File: config.mk
export PLATFORM = ihp-sg13g2
export DESIGN_NAME = keypad_scanner
export DESIGN_NICKNAME = d
export VERILOG_FILES = /design/src/rtl/keypad_pkg.sv /design/src/rtl/scan_tick_gen.sv /design/src/rtl/keypad_scanner.sv
export SDC_FILE = /design/constraint.sdc
export NUM_CORES = 1
export LEC_CHECK = 0
export BUFFER_PORTS_ARGS = -buffer_cell sg13g2_buf_1
export CORE_MARGIN = 24
export CORE_UTILIZATION = 40
export CTS_BUF_LIST = sg13g2_buf_8
export CTS_CLUSTER_SIZE = 6
export DETAILED_ROUTE_END_ITERATION = 10
export GPL_ROUTABILITY_DRIVEN = 0
export SKIP_LAST_GASP = 1
export SLEW_MARGIN = 10
export SYNTH_ARGS = -nofsm -noshare
export SYNTH_HDL_FRONTEND = slang
export SYNTH_SLANG_ARGS = --single-unit
File: constraint.sdc
create_clock -name clk -period 2 [get_ports clk]
set_clock_uncertainty 0.05 [all_clocks]
set_input_delay 0.4 -clock clk [delete_from_list [all_inputs] [get_ports clk]]
set_output_delay 0.4 -clock clk [all_outputs]
set_load 0.005 [all_outputs]
File: src/rtl/keypad_pkg.sv
// +-----------------------------------------------------------------------+
// | keypad_pkg : shared types and key map for the 4x4 keypad scanner     |
// | Rev 1.0                                                               |
// +-----------------------------------------------------------------------+
`default_nettype none

package keypad_pkg;

  localparam int ROWS = 4;
  localparam int COLS = 4;

  typedef enum logic [1:0] {
    SCAN     = 2'd0,
    DEBOUNCE = 2'd1,
    HELD     = 2'd2,
    RELEASE  = 2'd3
  } state_e;

  // Entry {row,col} lives at bits [4*{row,col} +: 4]; '*' encodes as E, '#' as F.
  localparam logic [63:0] KEY_MAP = 64'hDF0E_C987_B654_A321;

  function automatic logic [3:0] key_lookup(input logic [1:0] row, input logic [1:0] col);
    logic [3:0] idx;
    idx = {row, col};
    return KEY_MAP[idx*4 +: 4];
  endfunction

endpackage

`default_nettype wire

File: src/rtl/scan_tick_gen.sv
// +-----------------------------------------------------------------------+
// | scan_tick_gen : free-running prescaler, one-clk tick per scan period  |
// | Rev 1.0                                                               |
// +-----------------------------------------------------------------------+
`default_nettype none

module scan_tick_gen #(
  parameter int CLK_HZ  = 50_000_000,
  parameter int SCAN_HZ = 1_000
) (
  input  logic clk,
  input  logic reset,
  output logic tick
);

  localparam int TC = CLK_HZ / SCAN_HZ - 1;
  localparam int W  = (TC > 0) ? $clog2(TC + 1) : 1;
  localparam logic [W-1:0] TC_W = W'(TC);

  logic [W-1:0] count_q;
  logic [W-1:0] count_d;

  always_comb begin
    tick    = (count_q == TC_W);
    count_d = tick ? '0 : count_q + 1'b1;
  end

  always_ff @(posedge clk) begin
    if (reset) begin
      count_q <= '0;
    end else begin
      count_q <= count_d;
    end
  end

endmodule

`default_nettype wire

File: src/rtl/keypad_scanner.sv
// +-----------------------------------------------------------------------+
// | keypad_scanner : 4x4 matrix scan, debounce, hex encode, digit shifter |
// | Rev 1.0                                                               |
// +-----------------------------------------------------------------------+
`default_nettype none

module keypad_scanner
  import keypad_pkg::*;
#(
  parameter int CLK_HZ         = 50_000_000,
  parameter int SCAN_HZ        = 1_000,
  parameter int DEBOUNCE_SCANS = 4
) (
  input  logic        clk,
  input  logic        reset,
  input  logic [3:0]  row_in,
  output logic [3:0]  col_out,
  output logic        key_valid,
  output logic [3:0]  key_code,
  output logic        key_held,
  output logic [15:0] digits
);

  localparam logic [3:0] DEB_N = 4'(DEBOUNCE_SCANS);

  logic tick;

  scan_tick_gen #(
    .CLK_HZ  (CLK_HZ),
    .SCAN_HZ (SCAN_HZ)
  ) u_tick (
    .clk   (clk),
    .reset (reset),
    .tick  (tick)
  );

  state_e          state_q, state_d;
  logic [ROWS-1:0] sync1_q, sync1_d;
  logic [ROWS-1:0] rs_q, rs_d;
  logic [1:0]      col_q, col_d;
  logic [1:0]      row_q, row_d;
  logic [3:0]      deb_q, deb_d;
  logic            key_valid_q, key_valid_d;
  logic [3:0]      key_code_q, key_code_d;
  logic            key_held_q, key_held_d;
  logic [15:0]     digits_q, digits_d;

  logic [ROWS-1:0] row_mask;
  logic            match;
  logic            confirm;
  logic            release_done;
  logic [1:0]      conf_row;
  logic [1:0]      low_row;
  logic [3:0]      new_code;

  always_comb begin
    low_row = 2'd3;
    for (int i = ROWS - 1; i >= 0; i--) begin
      if (!rs_q[i]) low_row = 2'(i);
    end
  end

  // A match needs the captured row alone to be low; a second row low breaks it.
  assign row_mask = 4'b0001 << row_q;
  assign match    = (rs_q == ~row_mask);

  always_comb begin
    state_d      = state_q;
    sync1_d      = row_in;
    rs_d         = sync1_q;
    col_d        = col_q;
    row_d        = row_q;
    deb_d        = deb_q;
    key_valid_d  = 1'b0;
    key_code_d   = key_code_q;
    key_held_d   = key_held_q;
    digits_d     = digits_q;
    confirm      = 1'b0;
    release_done = 1'b0;
    conf_row     = row_q;

    if (tick) begin
      case (state_q)
        SCAN: begin
          if (rs_q == 4'hF) begin
            col_d = col_q + 2'd1;
          end else begin
            row_d    = low_row;
            conf_row = low_row;
            deb_d    = 4'd1;
            if (DEB_N == 4'd1) confirm = 1'b1;
            else               state_d = DEBOUNCE;
          end
        end
        DEBOUNCE: begin
          if (match) begin
            deb_d = deb_q + 4'd1;
            if (deb_d == DEB_N) confirm = 1'b1;
          end else begin
            state_d = SCAN;
            col_d   = col_q + 2'd1;
          end
        end
        HELD: begin
          if (rs_q[row_q]) begin
            deb_d = 4'd1;
            if (DEB_N == 4'd1) release_done = 1'b1;
            else               state_d = RELEASE;
          end
        end
        RELEASE: begin
          if (rs_q[row_q]) begin
            deb_d = deb_q + 4'd1;
            if (deb_d == DEB_N) release_done = 1'b1;
          end else begin
            state_d = HELD;
          end
        end
        default: state_d = SCAN;
      endcase
    end

    new_code = key_lookup(conf_row, col_q);
    if (confirm) begin
      key_valid_d = 1'b1;
      key_code_d  = new_code;
      digits_d    = {digits_q[11:0], new_code};
      key_held_d  = 1'b1;
      state_d     = HELD;
    end
    if (release_done) begin
      key_held_d = 1'b0;
      col_d      = col_q + 2'd1;
      state_d    = SCAN;
    end
  end

  always_ff @(posedge clk) begin
    if (reset) begin
      state_q     <= SCAN;
      sync1_q     <= 4'hF;
      rs_q        <= 4'hF;
      col_q       <= 2'd0;
      row_q       <= 2'd0;
      deb_q       <= 4'd0;
      key_valid_q <= 1'b0;
      key_code_q  <= 4'd0;
      key_held_q  <= 1'b0;
      digits_q    <= 16'h0000;
    end else begin
      state_q     <= state_d;
      sync1_q     <= sync1_d;
      rs_q        <= rs_d;
      col_q       <= col_d;
      row_q       <= row_d;
      deb_q       <= deb_d;
      key_valid_q <= key_valid_d;
      key_code_q  <= key_code_d;
      key_held_q  <= key_held_d;
      digits_q    <= digits_d;
    end
  end

  assign col_out   = ~(4'b0001 << col_q);
  assign key_valid = key_valid_q;
  assign key_code  = key_code_q;
  assign key_held  = key_held_q;
  assign digits    = digits_q;

endmodule

`default_nettype wire

==> impl_metrics.py <==
metrics = {
    "place": {
        "dp_hpwl_um": 6124,
        "numPortBuffers": 31,
    },
    "timing": {
        "setup_viol": 0,
        "fanout_violations": 0,
        "period_share": 0.8427,
        "slew_headroom": 0.8632,
        "fin_setup_tns_ns": 0,
        "drv_slew": 0,
        "hold_viol": 0,
        "max_freq_mhz": 593.3,
        "fin_crit_ns": 1.685,
        "rsz0062_at_grt": "no",
        "worst_slew_pin_slew_ns": 0.3431,
    },
    "worst_setup_path": {
        "crit_chain": "and4_1 > and3_1 > nand4_1 > a21o_1 > buf_1 > nor3_1 > a221oi_1 > a21oi_1",
        "critPathSlowestCell": "and4_1",
        "cp_max_fo": 8,
        "cp_slowest_stage_delay_ns": 0.23,
        "start_kind": "flip-flop",
        "cp.arrival_ns": 1.68,
        "crit_type": "flip-flop to flip-flop",
        "critPathRequiredTime_ns": 2.00,
        "reg2reg_depth": 8,
        "endpoint_kind": "flip-flop",
    },
    "power_and_ir_drop": {
        "p_leak_nw": 389.3,
        "ir_worst_vdd_v": 0.004837,
        "cellPowerDensity_mw_per_mm2": 365.0,
    },
    "clock_tree": {
        "cts-htree-levels": 3,
        "holdBufCountCts": 0,
        "root_buffer": "buf_8",
        "path_clk_slew_ns": 0.03,
        "clock_path_buffers": 2,
        "post_cts_resize_count": 0,
        "postCtsSetupBuffers": 0,
        "clock_latency_ns": 0.18,
        "clkSinkCount": 52,
        "numCtsBuffers": 9,
        "cts_tree": "done",
    },
    "routing": {
        "avgViaCountPerCell": 5.404,
        "drt_wl_total_um": 7753,
        "postRouteAntennaNets": 0,
        "drcViolationCount": 0,
        "drt_pass1_iterations": 4,
        "wl_per_cell_um": 20.19,
        "drt_iter0_drc": 70,
        "vias": 2075,
    },
    "cells_and_area": {
        "area_delta_synth_final_pct": 15.35,
        "antenna_cells": 0,
        "fin_nets": 388,
        "n_fill_cell": 719,
        "fin_util": 0.4828,
        "layout-drive-gt1-share": 0.03385,
    },
    "floorplanning": {
        "die_w_um": 158.3,
        "die_area_mm2": 0.02507,
        "n_tap_cell": 0,
        "initial_utilization": 0.4186,
        "pin_count": 32,
        "fp.dieH_um": 158.3,
        "fp-row-count": 28,
        "core_region_area_mm2": 0.01163,
    },
    "yosys": {
        "avgSynthCellArea_um2": 16.62,
        "synth_top_area_frac": 0.5231,
        "synth_area_mm2": 0.004870,
        "synth_area_leaders": "dfrbpq_1 52%, nand2_1 6.4%, a21oi_1 5.0%",
        "synth_seq_cells": 52,
        "ys.flop_type": "dfrbpq_1",
        "yosysSeqAreaShare": 0.5231,
        "synth_cell_type_count": 34,
        "synthCells": 293,
        "synth_area_leader_cell": "dfrbpq_1",
        "yosys_warnings": 1,
    },
    "min_path": {
        "hp-class": "flip-flop to flip-flop",
        "worstHoldPathCells": 1,
    },
    "grt": {
        "grt_pass1_vias": 2079,
        "track_usage": 0.04553,
        "overflow": 0,
        "grt_max_degree": 9,
        "grt_pass1_wl_um": 12740,
        "antenna_found_initial": 0,
    },
    "status": {
        "status": "complete, no violations",
    },
    "run": {
        "cap_viol_max_count": 0,
    },
}
report_power, final:
group / switching [mW] / internal [mW] / total, mW
Combinational: 0.0312 / 0.0135 / 0.0448
Sequential: 0.00577 / 1.41 / 1.41
Clock: 0.257 / 0.337 / 0.594
Total: 0.294 / 1.76 / 2.05
critical path: cells and delay by family, from the launching register on:
family | cells | cell delay [ns]
AOI/OAI and AO/OA | 3 | 0.36
and+or+nand+nor | 4 | 0.77
DFF | 1 | 0.22
buffers and inverters | 1 | 0.15
cell usage in the layout, fill, tap and decap left out, types with 7 or more instances in the layout:
cell type / count
and2_1: 9
xnor2_1: 8
tiehi: 52
buf_8: 9
nor2_1: 26
and3_1: 7
o21ai_1: 12
dfrbpq_1: 52
xor2_1: 8
a21oi_1: 27
nor2b_1: 8
inv_1: 15
or2_1: 11
nand2_1: 43
nor3_1: 7
buf_1: 43
nand4_1: 7
nand3_1: 9
final timing paths:
kind / from / slack [ns] / end
worst max-delay path: u_tick.count_q[0] / 0.31 / key_code[1]
worst min-delay path: rs_d[1] / 0.23 / rs_q[1]
worst min register to register: rs_d[1] / 0.23 / rs_q[1]
worst max register to register: u_tick.count_q[0] / 0.31 / key_code[1]
per-layer routing:
layer	GRT usage	wire length (µm)	vias to the layer above
Metal4	0	157	0
Metal3	0.07466	3550	24
Metal5	0	0	-
Metal1	-	-	1155
Metal2	0.1115	4044	896
synthesized netlist by cell type, types with 2 or more instances:
cell type	count
xnor2_1	8
and3_1	7
a21oi_2	2
or2_1	11
nand2b_1	4
nand3_1	9
nand2_1	43
or3_1	4
buf_1	9
dfrbpq_1	52
inv_1	11
nand4_1	7
a221oi_1	3
a22oi_1	2
nor2b_1	8
a21oi_1	27
nand3b_1	2
xor2_1	8
o21ai_1	12
mux2_1	2
nor3_1	7
buf_4	2
a21o_1	3
and4_1	4
buf_2	3
buf_8	2
nor2_1	26
and2_1	9
kinds of logic after synthesis:
logic type / share of synthesized area
compound gates: 0.09984
xor+xnor: 0.04769
buf+inv: 0.04695
flops: 0.5231
mux: 0.01528
other cells: 0.001490
simple gates: 0.2657
layout make-up:
type,instances,area (µm²),share of cell area
flip-flops and latches,52,2547,0.4535
multi-input cells,213,2087,0.3714
tie cells,52,377.4,0.06718
repair buffers,43,312.1,0.05556
clock buffers,9,212.3,0.03779
inverters,11,59.88,0.01066
clock inverters,4,21.77,0.003876
stage by stage:
stage | worst slack (ns) | std cells | total power [mW] | cell area (µm²) | hold slack (ns)
after global placement | 0.3936 | 371 | 1.466 | 5383 | 0.2171
final | 0.3145 | 384 | 2.050 | 5617 | 0.2327
after CTS | 0.3128 | 384 | 2.073 | 5617 | 0.2331
after floorplan | 0.5591 | 344 | 1.457 | 5240 | 0.2165
after detailed placement | 0.3283 | 371 | 1.468 | 5383 | 0.2212
after global routing | 0.1821 | 384 | 2.120 | 5617 | 0.2428
registers in the layout, summed over array words and instances, names as in the netlist:
| signal | count |
|---|---|
| col_q | 2 |
| deb_q | 4 |
| digits | 13 |
| key_code | 3 |
| key_held | 1 |
| key_valid | 1 |
| row_q | 2 |
| rs_d | 4 |
| rs_q | 4 |
| state_q | 2 |
| u_tick.count_q | 16 |
Note: power is estimated with default switching activity, not from simulation.
